### src/rtl/seq_mult_pkg.sv
// Shared constants and state encoding for the sequential shift-and-add multiplier.
package seq_mult_pkg;

    localparam int unsigned WIDTH  = 32;
    localparam int unsigned PROD_W = 2 * WIDTH;
    localparam int unsigned CNT_W  = 5;

    localparam logic [CNT_W-1:0] LAST_ITER = 5'd31;

    typedef enum logic [1:0] {
        IDLE = 2'd0,
        BUSY = 2'd1,
        DONE = 2'd2
    } state_t;

    // One iteration step: the 33-bit partial sum shifted right, carry lands in the MSB.
    function automatic logic [PROD_W-1:0] shift_step(
        input logic              cout,
        input logic [WIDTH-1:0]  sum,
        input logic [PROD_W-1:0] p
    );
        return {cout, sum, p[WIDTH-1:1]};
    endfunction

endpackage

### src/rtl/CLA_32bit.sv
// 32-bit carry-lookahead adder: 4-bit lookahead groups chained by group generate/propagate.
module CLA_32bit (
    input  logic [31:0] A,
    input  logic [31:0] B,
    input  logic        cin,
    output logic [31:0] sum,
    output logic        cout
);

    always_comb begin
        logic [8:0] gc;
        logic [3:0] g;
        logic [3:0] p;
        logic [3:0] c;
        logic       gg;
        logic       gp;

        gc    = '0;
        g     = '0;
        p     = '0;
        c     = '0;
        gg    = 1'b0;
        gp    = 1'b0;
        sum   = '0;
        gc[0] = cin;

        for (int i = 0; i < 8; i++) begin
            g    = A[4*i +: 4] & B[4*i +: 4];
            p    = A[4*i +: 4] ^ B[4*i +: 4];
            c[0] = gc[i];
            c[1] = g[0] | (p[0] & c[0]);
            c[2] = g[1] | (p[1] & g[0]) | (p[1] & p[0] & c[0]);
            c[3] = g[2] | (p[2] & g[1]) | (p[2] & p[1] & g[0])
                 | (p[2] & p[1] & p[0] & c[0]);
            gg   = g[3] | (p[3] & g[2]) | (p[3] & p[2] & g[1])
                 | (p[3] & p[2] & p[1] & g[0]);
            gp   = &p;
            sum[4*i +: 4] = p ^ c;
            gc[i+1]       = gg | (gp & gc[i]);
        end
    end

    assign cout = gc_out(A, B, cin);

    // Final carry recomputed from group terms so cout has no dependence on the loop locals.
    function automatic logic gc_out(
        input logic [31:0] fa,
        input logic [31:0] fb,
        input logic        fc
    );
        logic       carry;
        logic [3:0] fg;
        logic [3:0] fp;
        carry = fc;
        for (int i = 0; i < 8; i++) begin
            fg    = fa[4*i +: 4] & fb[4*i +: 4];
            fp    = fa[4*i +: 4] ^ fb[4*i +: 4];
            carry = (fg[3] | (fp[3] & fg[2]) | (fp[3] & fp[2] & fg[1])
                  | (fp[3] & fp[2] & fp[1] & fg[0])) | ((&fp) & carry);
        end
        return carry;
    endfunction

endmodule

### src/rtl/seq_mult_ctrl.sv
// Sequential unsigned 32x32->64 multiplier: one CLA_32bit reused over 32 shift-and-add steps.
module seq_mult_ctrl
    import seq_mult_pkg::*;
(
    input  logic              clk,
    input  logic              rst_n,
    input  logic              start,
    input  logic [WIDTH-1:0]  a,
    input  logic [WIDTH-1:0]  b,
    output logic              busy,
    output logic              done,
    output logic [PROD_W-1:0] product
);

    state_t             r_state;
    logic [WIDTH-1:0]   r_m;
    logic [PROD_W-1:0]  r_p;
    logic [CNT_W-1:0]   r_cnt;

    logic [WIDTH-1:0]   w_add_b;
    logic [WIDTH-1:0]   w_sum;
    logic               w_cout;
    logic [PROD_W-1:0]  w_p_next;

    assign w_add_b  = r_p[0] ? r_m : WIDTH'(0);
    assign w_p_next = shift_step(w_cout, w_sum, r_p);

    CLA_32bit u_cla (
        .A    (r_p[PROD_W-1:WIDTH]),
        .B    (w_add_b),
        .cin  (1'b0),
        .sum  (w_sum),
        .cout (w_cout)
    );

    always_ff @(posedge clk or negedge rst_n) begin
        if (!rst_n) begin
            r_state <= IDLE;
            r_m     <= '0;
            r_p     <= '0;
            r_cnt   <= '0;
            product <= '0;
            busy    <= 1'b0;
            done    <= 1'b0;
        end else begin
            case (r_state)
                IDLE: begin
                    done <= 1'b0;
                    if (start) begin
                        r_m     <= a;
                        r_p     <= {WIDTH'(0), b};
                        r_cnt   <= '0;
                        busy    <= 1'b1;
                        r_state <= BUSY;
                    end
                end
                BUSY: begin
                    r_p   <= w_p_next;
                    r_cnt <= r_cnt + CNT_W'(1);
                    // Final step publishes the freshly computed accumulator on the same edge.
                    if (r_cnt == LAST_ITER) begin
                        product <= w_p_next;
                        done    <= 1'b1;
                        r_state <= DONE;
                    end
                end
                DONE: begin
                    done    <= 1'b0;
                    busy    <= 1'b0;
                    r_state <= IDLE;
                end
                default: begin
                    done    <= 1'b0;
                    busy    <= 1'b0;
                    r_state <= IDLE;
                end
            endcase
        end
    end

endmodule

### config.mk
export PLATFORM = ihp-sg13g2
export DESIGN_NAME = seq_mult_ctrl
export DESIGN_NICKNAME = d
export VERILOG_FILES = /design/src/rtl/seq_mult_pkg.sv /design/src/rtl/CLA_32bit.sv /design/src/rtl/seq_mult_ctrl.sv
export SDC_FILE = /design/constraint.sdc
export NUM_CORES = 1
export LEC_CHECK = 0
export BUFFER_PORTS_ARGS = -buffer_cell sg13g2_buf_2
export CAP_MARGIN = 5
export CORE_AREA = 22 22 146 242
export CTS_CLUSTER_SIZE = 6
export DETAILED_ROUTE_END_ITERATION = 6
export DIE_AREA = 0 0 168 264
export PLACE_DENSITY = 0.84
export RECOVER_POWER = 25
export SETUP_SLACK_MARGIN = 0.4
export SYNTH_ARGS = -nofsm -noshare
export SYNTH_HDL_FRONTEND = slang
export SYNTH_SLANG_ARGS = --single-unit
### constraint.sdc
create_clock -name clk -period 6.87 [get_ports clk]
set_clock_uncertainty 0.2 [all_clocks]
set_input_delay 0.687 -clock clk [delete_from_list [all_inputs] [get_ports clk]]
set_output_delay 0.687 -clock clk [all_outputs]
set_load 0.02 [all_outputs]
* Word-level counts from Yosys, hierarchy flattened *
Index checks and enable logic that the tools add are counted.

word-level totals
  bits in registers = 169
  bits of input ports = 67
  output and inout bits = 66
  word-level logic and storage cells = 253

operators by class
  $add $sub $neg = 1
  equality and inequality tests = 4
  multiplexer cells = 12
  bitwise gates (word level) = 215
  reductions and logical operators = 14

operators by type and width
  kind                   count
  $pmux W64 S2           1
  $and A1 B1 Y1          114
  $or A1 B1 Y1           76
  $mux W64               1
  $xor A4 B4 Y4          16
  $and A4 B4 Y4          8
  $mux W32               1
  $reduce_and A4 Y1      7
  $pmux W5 S2            1
  $reduce_and A2 Y1      5
  $add A5 B1 Y5 const B  1
  $eq A5 B5 Y1 const B   1
  $mux W5                1
  $mux W2                2
  $ne A2 B2 Y1 const B   2
  $pmux W2 S2            1
  $mux W1                3
  $eq A2 B1 Y1 const B   1
  $logic_not A2 Y1       1
  $pmux W1 S2            1
  $reduce_bool A2 Y1     1
  $not A1 Y1             1

* Depth between registers and ports, before layout *
Gate-level depths: netlist of run 1.

  depth in word-level cells = 22
  depth in mapped cells = 15
  depth with buffers taken out = 13

* Hierarchy *
Synthesis of run 1 repeated with hierarchy kept, for this count alone.

unflattened totals
  cell total of the unflattened synthesis = 791
  area, all modules = 15693.2 µm²

modules (own cells, without submodules)
  module         times used  cells an instance  area an instance (µm²)  sequential area each (µm²)
  seq_mult_ctrl  1           540                13066.1                 8279.1
  CLA_32bit      1           251                2627.1                  0.0

* Worst setup path before layout of run 1 *
OpenSTA, ideal clock, no wires.

  path type = flip-flop to flip-flop
  start = register r_p[32]
  end = register r_p[62]
  library setup time = 0.124 ns
  data arrival time = 1.920 ns
  required time = 6.546 ns
  slack = 4.627 ns
  stages on the path, launching flop included = 15
  buffers on the path = 1
  period minus slack after synthesis = 2.243 ns
  cell sequence = dfrbpq_1 > a21o_1 > a221oi_1 > o21ai_1 > nand3_1 > a221oi_1 > buf_4 > or4_2 > a22oi_1 > or4_1 > nand4_1 > and2_2 > nor2_2 > a21oi_1 > or4_1

between the ends
  word-level cells in the longest chain between the ends = 19

ends and longest elaborated chain
  element                 line                 source
  start, declared         seq_mult_ctrl.sv:17  logic [PROD_W-1:0] r_p;
  start signal, assigned  seq_mult_ctrl.sv:51  r_p <= {WIDTH'(0), b};
  start signal, assigned  seq_mult_ctrl.sv:58  r_p <= w_p_next;
  $and A4 B4 Y4           CLA_32bit.sv:28      g = A[4*i +: 4] & B[4*i +: 4];
  $and A1 B1 Y1           CLA_32bit.sv:36      | (p[3] & p[2] & p[1] & g[0]);
  $or A1 B1 Y1            CLA_32bit.sv:36
  $and A1 B1 Y1           CLA_32bit.sv:39      gc[i+1] = gg | (gp & gc[i]);
  $or A1 B1 Y1            CLA_32bit.sv:39
  $and A1 B1 Y1           CLA_32bit.sv:39
  $or A1 B1 Y1            CLA_32bit.sv:39
  $and A1 B1 Y1           CLA_32bit.sv:39
  [... 3 more ...]        --
  $and A1 B1 Y1           CLA_32bit.sv:39
  $or A1 B1 Y1            CLA_32bit.sv:39
  $and A1 B1 Y1           CLA_32bit.sv:39
  $or A1 B1 Y1            CLA_32bit.sv:39
  $and A1 B1 Y1           CLA_32bit.sv:34      | (p[2] & p[1] & p[0] & c[0]);
  $or A1 B1 Y1            CLA_32bit.sv:34
  $xor A4 B4 Y4           CLA_32bit.sv:38      sum[4*i +: 4] = p ^ c;
  $pmux W64 S2            seq_mult_ctrl.sv:46  case (r_state)

No other way between the ends.
A chain may end at the register's enable or synchronous reset.

* Final worst setup path of run 1 *
  start = register r_p[0]
  end = register product[55]

between the ends
  word-level cells in the longest chain between the ends = 17
  elaborated cells on any way between the ends = 78
  classes of those cells = mux: 1; bitwise: 72; reduce/logical: 5

ends and longest elaborated chain
  element                                                line                              source
  $mux W32 (*)                                           seq_mult_ctrl.sv:25               assign w_add_b = r_p[0] ? r_m : WIDTH'(0);
  $xor A4 B4 Y4 / $and A4 B4 Y4 (equally long branches)  CLA_32bit.sv:29, CLA_32bit.sv:28
  $and A1 B1 Y1, on equally long branches                CLA_32bit.sv:35, CLA_32bit.sv:36
  $or A1 B1 Y1 (tied with other cells)                   CLA_32bit.sv:35                   gg = g[3] | (p[3] & g[2]) | (p[3] & p[2] & g[1])
  $or A1 B1 Y1 / $and A1 B1 Y1 (equally long branches)   CLA_32bit.sv:35, CLA_32bit.sv:36
  $or A1 B1 Y1                                           CLA_32bit.sv:36
  $and A1 B1 Y1                                          CLA_32bit.sv:39
  $or A1 B1 Y1                                           CLA_32bit.sv:39
  $and A1 B1 Y1                                          CLA_32bit.sv:39
  $or A1 B1 Y1                                           CLA_32bit.sv:39
  $and A1 B1 Y1                                          CLA_32bit.sv:39
  $or A1 B1 Y1                                           CLA_32bit.sv:39
  $and A1 B1 Y1                                          CLA_32bit.sv:39
  $or A1 B1 Y1                                           CLA_32bit.sv:39
  $and A1 B1 Y1                                          CLA_32bit.sv:39
  $or A1 B1 Y1                                           CLA_32bit.sv:39
  $xor A4 B4 Y4 (*)                                      CLA_32bit.sv:38
  end signal, assigned                                   seq_mult_ctrl.sv:62               product <= w_p_next;
  end, declared                                          seq_mult_ctrl.sv:12               output logic [PROD_W-1:0] product

Every way passes the cells marked *; elsewhere a longest branch is shown, timed or not.

==> results of run 1 <==
synthesized netlist by cell type (all sizes together) (4+ instances only):
library cell | count | area, um^2
a21o | 17 | 216
a21oi | 63 | 572
a221oi | 15 | 218
a22oi | 17 | 184
and2 | 47 | 428
buf | 92 | 746
dfrbpq | 169 | 8280
inv | 36 | 198
mux2 | 54 | 980
nand2 | 166 | 1210
nand2b | 7 | 63.5
nand3 | 14 | 127
nand3b | 5 | 63.5
nand4 | 9 | 98.0
nor2 | 39 | 290
nor3 | 16 | 160
nor4 | 4 | 54.4
o21ai | 144 | 1310
or2 | 7 | 63.5
or3 | 8 | 102
or4 | 7 | 103
xnor2 | 35 | 508
xor2 | 25 | 363
layer usage:
metal,vias to the layer above,share of wire,GRT usage
Metal5,-,0,0
Metal4,0,0.050,0.00298
Metal3,288,0.40,0.135
Metal2,3396,0.55,0.268
Metal1,3912,-,-
cell families after synthesis:
logic type	count (synthesis)
xor+xnor	60
flops	169
buf+inv	128
simple gates	335
compound gates	256
mux	54
registers in the layout, indices dropped and copies added (netlist names):
signal	cells
done	1
r_m	32
r_state	2
product	64
busy	1
r_cnt	5
r_p	64
worst reg2reg max path: cells and delay by family, from the launching register on:
family          cells  stage delay, ns
flops               1            0.20
compound gates      6            1.14
simple gates        5            0.73
buf+inv             3            0.41
report_power, final:
part / switching [W] / total, W / internal, W
logic: 0.000790 / 0.00141 / 0.000622
clock network: 0.000328 / 0.00102 / 0.000694
registers: 0.000263 / 0.00220 / 0.00194
total: 0.00138 / 0.00464 / 0.00326
through the flow:
step,std cells,power [W]
2_1_floorplan,1002,0.00323
3_3_place_gp,1137,0.00355
3_5_place_dp,1137,0.00360
4_1_cts,1195,0.00464
5_1_grt,1195,0.00488
6_report,1195,0.00464
worst paths after layout:
path,from,to,slack [ns]
setup / recovery,r_p[0],product[55],4.09
hold / removal,product[33],product[33],0.08
setup reg to reg,r_p[0],product[55],4.09
hold reg to reg,product[33],product[33],0.08
max in group asynchronous,rst_n,product[63],4.77
min in group asynchronous,rst_n,product[2],0.41
final cells by class:
type                    instances  area share
flip-flops and latches        169       0.434
multi-input cells             705       0.376
repair buffers                227      0.0986
clock buffers                  49      0.0788
inverters                      36      0.0104
clock inverters                 9     0.00257
==> impl_metrics.ini, run 1 <==
[final_layout]
seqCellArea_um2 = 8280
nets = 1255
area_delta_synth_final_pct = 16.4
multi_input_area_um2 = 7180
mostFrequentLayoutCell = dfrbpq_1
drive_gt1_frac = 0.158
fillCellCount = 1188
final_cell_mix = dfrbpq_1 (169), nand2_1 (165), o21ai_1 (144), buf_2 (130), buf_1 (97)
finish.utilization = 0.703
n_antenna_cell = 0
design_area_um2 = 19100

[clock_tree]
cts_hold_buf = 0
clock_path_buffers = 3
tritoncts = built
cts_max_level = 5
clk_pin_slew_worst_paths_ns = 0.03
cts_setup_buffers = 0
clk-insertion-delay-late_ns = 0.37
numCtsBuffers = 49
clkSinkCount = 169
cts_root_buf = buf_8
cts_resized = 0

[synth]
synth_comb_area_leader = simple AND/OR/NAND/NOR gates
ys_ff_latch = 169
synthCells = 1002
synthFlopType = dfrbpq_1
muxShareOfSynthArea = 0.0597
synth_cell_type_count = 37
syn_area_per_cell_um2 = 16.4
synth.net_count = 1069
synth_compound_area_frac = 0.152
synth-seq-area-share = 0.505
netlist_area_um2 = 16400
synthXorXnorAreaFrac = 0.0531
yosys_warnings = 1
yosys.area_share.simple = 0.173

[critical_path]
crit_family = compound AO/OA/AOI/OAI gates
cpMaxStageDelayCell = a221oi_1
path_depth = 14
crit_path_frequent_cell = a221oi_1
crit_path_max_fanout = 8
slowest_delay_ns = 0.32
critPathCaptureType = flop
path_cells = buf_1, inv_1, buf_1, nand4_1, a221oi_1, o21ai_1, a221oi_1, or4_1, a22oi_1, a221oi_1, or3_1, nand2_1, a221oi_1, nor4_2
r2r_cells = 14
crit_buf_inv = 3
worst-setup-path-type = flop to flop
critPathRequiredTime_ns = 6.91
crit_arrival_ns = 2.82
cp-start-kind = flop

[floorplan]
initial_core_util = 0.604
fp.dieW_um = 168
boundaryPins = 133
die_y_um = 264
core_um2 = 27200
tapCellCount = 0
dieArea_um2 = 44400
rows = 58

[flow_run]
maxCapViolations = 0

[place]
hpwlAfterDp_um = 24700
pre_cts_ws_ns = 4.14
globalplace.congestion = 0.547
placed_cell_area_um2 = 17500
numPortBuffers = 132

[drt]
via_per_inst = 6.36
drc = 0
wl_metal3_um = 12900
wl_metal4_um = 1600
routed_wl_um = 31900
wl_per_cell_um = 26.7
first_pass_iters = 4
wirelength_metal2_um = 17400
dr.first_iter.drc_count = 465
via_count = 7596
ant_nets = 0

[status]
status = complete, but fails checks
violations = fanout limit

[timing]
max_slew_margin = 0.865
max_clock_freq_mhz = 360
fin_crit_ns = 2.78
fin_ws_ns = 4.09
drv_fanout = 1
worst_hold_slack_ns = 0.0812
rsz0062_at_grt = false
fin_crit_sh = 0.404
drv_slew = 0
hold_viol = 0
tightestPinTransition_ns = 0.338
tns_ns = 0
setup_viol = 0

[hold_path]
whs_path_depth = 2
hold_class = flop to flop

[global_route]
overflow = 0
antenna_found_initial = 0
grt_pass1_vias = 7499
gr-usage-all-layers = 0.0974
grt_pass1_wl_um = 50400
grt_max_degree = 17

[power_and_ir_drop]
peakVddDrop_mv = 6.49
power.static_leakage_nw = 647
pwr_density_cell_nw_per_um2 = 243
No activity file was read; power rests on OpenSTA's default activity.
==> inputs of run 2 (changes only) <==
- CORE_AREA: 22 22 146 242 -> 22 22 151 249
- DIE_AREA: 0 0 168 264 -> 0 0 173 271
- PLACE_DENSITY: 0.84 -> 0.79
- clock period: 6.87 -> 2.65 ns (I/O delays scaled with it)
==> run 2 against run 1 <==
  * The run still ends with fanout limit unresolved
  * Register-to-register slack got worse by 4.0 ns
  * Design area increased by 9.9%
  * Non-clock buffer count up 158
  * Sequential share of layout area shrank 3.8 points
  * Count of clock-buffer cells in the layout did not move
==> impl_metrics.ini, run 2 (same netlist as run 1, synthesis figures left out) <==
[status]
status = complete, but fails checks
violations = fanout limit

[clock_tree]
numCtsBuffers = 49
clk_pin_slew_worst_paths_ns = 0.03
cts_max_level = 5
tritoncts = built
clkSinkCount = 169
cts_root_buf = buf_8
clk-insertion-delay-late_ns = 0.37
clock_path_buffers = 3

[drt]
via_per_inst = 6.36
dr.first_iter.drc_count = 615
drc = 0
via_count = 8611
routed_wl_um = 37700
wl_per_cell_um = 27.9
ant_nets = 0
first_pass_iters = 5

[floorplan]
fp.dieW_um = 173
boundaryPins = 133
die_y_um = 271
tapCellCount = 0
initial_core_util = 0.572
dieArea_um2 = 46900
rows = 59
core_um2 = 28700

[timing]
tns_ns = 0
rsz0062_at_grt = true
worst_hold_slack_ns = 0.0835
drv_slew = 0
fin_crit_sh = 0.981
setup_viol = 0
max_slew_margin = 0.761
tightestPinTransition_ns = 0.599
drv_fanout = 1
max_clock_freq_mhz = 385
hold_viol = 0
fin_crit_ns = 2.60

[critical_path]
startpoint = r_m[0]
rr_endpoint = product[36]
critPathRequiredTime_ns = 2.68
reg2reg_slack_ns = 0.05
crit_arrival_ns = 2.63
critPathCaptureType = flop
crit_path_max_fanout = 3
r2r_cells = 22
worst-setup-path-type = flop to flop
cp-start-kind = flop
r2r_start = r_m[0]

[final_layout]
reg.largest.list = product x64, r_p x64, r_m x32
final_cell_mix = buf_1 (203), nand2_1 (160), dfrbpq_1 (157), o21ai_1 (144), buf_2 (113)
nets = 1413
finish.utilization = 0.732
area_delta_synth_final_pct = 27.9
mostFrequentLayoutCell = buf_1
fillCellCount = 1226
finalNonFillerCells = 1353
n_antenna_cell = 0
drive_gt1_frac = 0.156

[power_and_ir_drop]
power.static_leakage_nw = 651
peakVddDrop_mv = 9.20
pwr_density_cell_nw_per_um2 = 605
finalPower_w = 0.0127

[hold_path]
min_to = product[49]
hold_class = flop to flop
hp-start = product[49]
whs_path_depth = 2

[global_route]
overflow = 0
antenna_found_initial = 0
grt_max_degree = 17
grt_pass1_vias = 8160
gr-usage-all-layers = 0.104
grt_pass1_wl_um = 56600

[place]
numPortBuffers = 132
globalplace.congestion = 0.546
dp.cells = 1145
hpwlAfterDp_um = 25300

[flow_run]
maxCapViolations = 0
## run 2: cell count changes in the layout (fill, tap and decap cells not counted), moves of 5 or more
cell / before / now
dfrbpq_1: 169 / 157
buf_1: 97 / 203
a21oi_1: 63 / 55
dlygate4sd3_1: 0 / 65
dfrbpq_2: 0 / 12
nand2_2: 1 / 6
nand2_1: 165 / 160
a21oi_2: 0 / 8
buf_2: 130 / 113
## run 2: final cells by class
cell class                      instances  area (um^2)  share of cell area
Clock buffer                           49         1500              0.0717
Multi-Input combinational cell        705         7290               0.347
Sequential cell                       169         8300               0.395
Inverter                               36          201             0.00959
Timing Repair Buffer                  385         3650               0.174
Clock inverter                          9         49.0             0.00233
## run 2: report_power, final
part	switching [W]	internal [W]	total, W
logic	0.00241	0.00192	0.00433
clock network	0.000852	0.00180	0.00265
registers	0.000683	0.00504	0.00573
total	0.00394	0.00877	0.0127
## run 2: worst max-delay path by stage
stage | endpoint | slack [ns]
2_1_floorplan | r_p[62] | 0.41
3_3_place_gp | product[61] | 0.11
3_5_place_dp | product[60] | 0.03
4_1_cts | product[39] | 0.33
5_1_grt | product[36] | -0.07
6_report | product[36] | 0.05
## run 2: layer usage
metal   part of all wire  vias up  global-route usage  routed length [um]
Metal5                 0        -                   0                   0
Metal4             0.066        0             0.00321                2490
Metal3              0.37      360               0.132               13900
Metal2              0.57     4029               0.305               21300
Metal1                 -     4222                   -                   -
## run 2: timing repair
| item | in CTS | in global routing |
|---|---|---|
| pin swaps | 28 | 58 |
| hold endpoints to repair | 66 | 0 |
| setup buffers | 48 | 37 |
| setup endpoints to repair | 35 | 55 |
| hold buffers | 65 | 0 |
| gates resized for setup | 21 | 25 |
## run 2: per-stage QoR
step                area (um^2)  setup WS, ns
floorplan                 16400         0.407
global placement          17600         0.114
detailed placement        17700        0.0336
CTS                       20700         0.327
global route              21000       -0.0682
finish                    21000        0.0499
## run 2: critical path: stages (launching register included)
cell	delay (ns)
dfrbpq_2	0.18
a21o_1	0.14
a221oi_1	0.22
buf_1	0.12
buf_1	0.07
buf_1	0.06
buf_1	0.07
buf_1	0.07
buf_1	0.06
buf_1	0.06
buf_1	0.08
buf_1	0.10
buf_1	0.09
buf_1	0.07
buf_1	0.06
buf_1	0.08
o21ai_1	0.11
o21ai_1	0.11
nand2_1	0.09
o21ai_1	0.06
a22oi_1	0.11
xor2_1	0.14
o21ai_1	0.11
==> inputs of run 3 (changes only) <==
--- a/config.mk
+++ b/config.mk
@@ -12,7 +12,8 @@
 export DETAILED_ROUTE_END_ITERATION = 6
 export DIE_AREA = 0 0 173 271
-export PLACE_DENSITY = 0.79
+export PLACE_DENSITY = 0.81
 export RECOVER_POWER = 25
 export SETUP_SLACK_MARGIN = 0.4
+export SLEW_MARGIN = 0
 export SYNTH_ARGS = -nofsm -noshare
 export SYNTH_HDL_FRONTEND = slang
--- a/constraint.sdc
+++ b/constraint.sdc
@@ -3,3 +3,3 @@
 set_input_delay 0.265 -clock clk [delete_from_list [all_inputs] [get_ports clk]]
 set_output_delay 0.265 -clock clk [all_outputs]
-set_load 0.02 [all_outputs]
+set_load 0.1 [all_outputs]
==> run 3 against run 2 <==
  * The flow still finishes with violations (fanout limit)
  * Setup slack improved by 0.18 ns
  * Flip-flop and latch count did not move
  * Routed wire length fell by 7.5%
  * Sequential share of layout area rose by 0.40 points
  * Count of clock-buffer cells in the layout did not move
  * Global-route usage fell by 0.52 points
  * Non-clock buffer count fell by 28
  * Via count fell by 4.5%
  * Sequential power barely moved
  * Largest cell class unchanged
==> impl_metrics.ini, run 3 (same netlist as run 1, synthesis figures left out) <==
[drt]
via_per_inst = 6.21
wirelength_metal2_um = 19700
via_count = 8227
wl_metal3_um = 13300
wl_per_cell_um = 26.3
routed_wl_um = 34900
first_pass_iters = 5
ant_nets = 0
wl_metal4_um = 1900
dr.first_iter.drc_count = 552
drc = 0

[timing]
fin_crit_ns = 2.42
hold_viol = 0
rsz0062_at_grt = true
worst_hold_slack_ns = 0.0222
drv_fanout = 1
setup_viol = 0
tns_ns = 0
max_clock_freq_mhz = 414
tightestPinTransition_ns = 0.574
fin_crit_sh = 0.912
max_slew_margin = 0.771
drv_slew = 0

[place]
hpwlAfterDp_um = 24800
numPortBuffers = 132
globalplace.congestion = 0.530

[critical_path]
critPathRequiredTime_ns = 2.69
slowest_delay_ns = 0.28
crit_buf_inv = 2
path_cells = a21o_1, a221oi_1, o21ai_1, nand3_1, buf_4, a221oi_1, buf_2, or4_2, a22oi_1, or4_1, nand4_1, and2_2, nor2_2, a21oi_2, or4_1
cpMaxStageDelayCell = or4_2
crit_arrival_ns = 2.46
crit_family = simple AND/OR/NAND/NOR gates
critPathCaptureType = flop
cp-start-kind = flop
crit_path_max_fanout = 4
worst-setup-path-type = flop to flop

[status]
status = complete, but fails checks
violations = fanout limit

[global_route]
antenna_found_initial = 0
overflow = 0
gr-usage-all-layers = 0.0990
grt_max_degree = 17
grt_pass1_wl_um = 54300
grt_pass1_vias = 7926

[floorplan]
fp.dieW_um = 173
boundaryPins = 133
rows = 59
core_um2 = 28700
tapCellCount = 0
die_y_um = 271
initial_core_util = 0.572
dieArea_um2 = 46900

[final_layout]
reg.largest.list = product x64, r_p x64, r_m x32
final_cell_mix = buf_1 (170), nand2_1 (161), dfrbpq_1 (158), o21ai_1 (144), buf_2 (117)
fillCellCount = 1250
nets = 1385
multi_input_area_um2 = 7280
mostFrequentLayoutCell = buf_1
finish.utilization = 0.724
drive_gt1_frac = 0.159
seqCellArea_um2 = 8300
n_antenna_cell = 0
area_delta_synth_final_pct = 26.6

[clock_tree]
clock_path_buffers = 3
clk-insertion-delay-late_ns = 0.37
numCtsBuffers = 49
cts_root_buf = buf_8
clk_pin_slew_worst_paths_ns = 0.03
tritoncts = built
clkSinkCount = 169
cts_max_level = 5

[flow_run]
maxCapViolations = 0

[power_and_ir_drop]
finalPower_w = 0.0133
pwr_density_cell_nw_per_um2 = 642
peakVddDrop_mv = 14.0
power.static_leakage_nw = 661

[hold_path]
hold_class = input pin to flop
-- run 3: cell types whose count changed in the layout (fill, tap and decap cells not counted), sizes merged --
cell / delta
buf: -28
-- run 3: routing by layer --
layer | global-route usage | vias to the layer above | part of all wire
Metal1 | - | 4174 | -
Metal2 | 0.283 | 3749 | 0.56
Metal3 | 0.130 | 304 | 0.38
Metal4 | 0.00429 | 0 | 0.054
Metal5 | 0 | - | 0
-- run 3: metrics by stage --
stage	area [um^2]	instances	setup slack [ns]
2_1_floorplan	16400	1002	0.407
3_3_place_gp	17600	1142	0.112
3_5_place_dp	17600	1142	0.0598
4_1_cts	20600	1306	0.271
5_1_grt	20800	1325	0.0878
6_report	20800	1325	0.232
-- run 3: worst register-to-register path, stage by stage (launching register included) --
cell	delay (ns)
dfrbpq_2	0.19
a21o_1	0.12
a221oi_1	0.18
o21ai_1	0.12
nand3_1	0.06
buf_4	0.10
a221oi_1	0.08
buf_2	0.11
or4_2	0.28
a22oi_1	0.14
or4_1	0.14
nand4_1	0.15
and2_2	0.14
nor2_2	0.05
a21oi_2	0.03
or4_1	0.20
-- run 3: timing repair --
item	4_1_cts	5_1_grt
gates resized for setup	20	20
pin swaps	38	29
endpoints found under the setup margin	32	36
hold buffers	65	0
endpoints found under the hold margin	67	0
setup buffers	41	19
-- run 3: final timing paths --
| kind | start | to | slack [ns] | depth (start not counted) |
|---|---|---|---|---|
| worst min-delay path | b[0] | r_p[0] | 0.02 | 4 |
| worst max register to register | r_p[33] | r_p[62] | 0.23 | 15 |
| worst max-delay path | r_p[33] | r_p[62] | 0.23 | 15 |
| worst min register to register | product[38] | product[38] | 0.08 | 2 |
| max in group asynchronous | rst_n | r_m[14] | 0.95 | 6 |
| min in group asynchronous | rst_n | r_p[3] | 0.40 | 2 |
-- run 3: power by group --
group | internal, W | switching, W
Sequential | 0.00504 | 0.000678
Clock | 0.00180 | 0.000860
Combinational | 0.00184 | 0.00311
Total | 0.00868 | 0.00465
-- run 3: final cells by class --
| class | instances | share of cell area |
|---|---|---|
| inverter | 36 | 0.00961 |
| timing repair buffer | 357 | 0.166 |
| clock buffer | 49 | 0.0724 |
| sequential | 169 | 0.399 |
| clock inverter | 9 | 0.00236 |
| multi-input combinational | 705 | 0.351 |
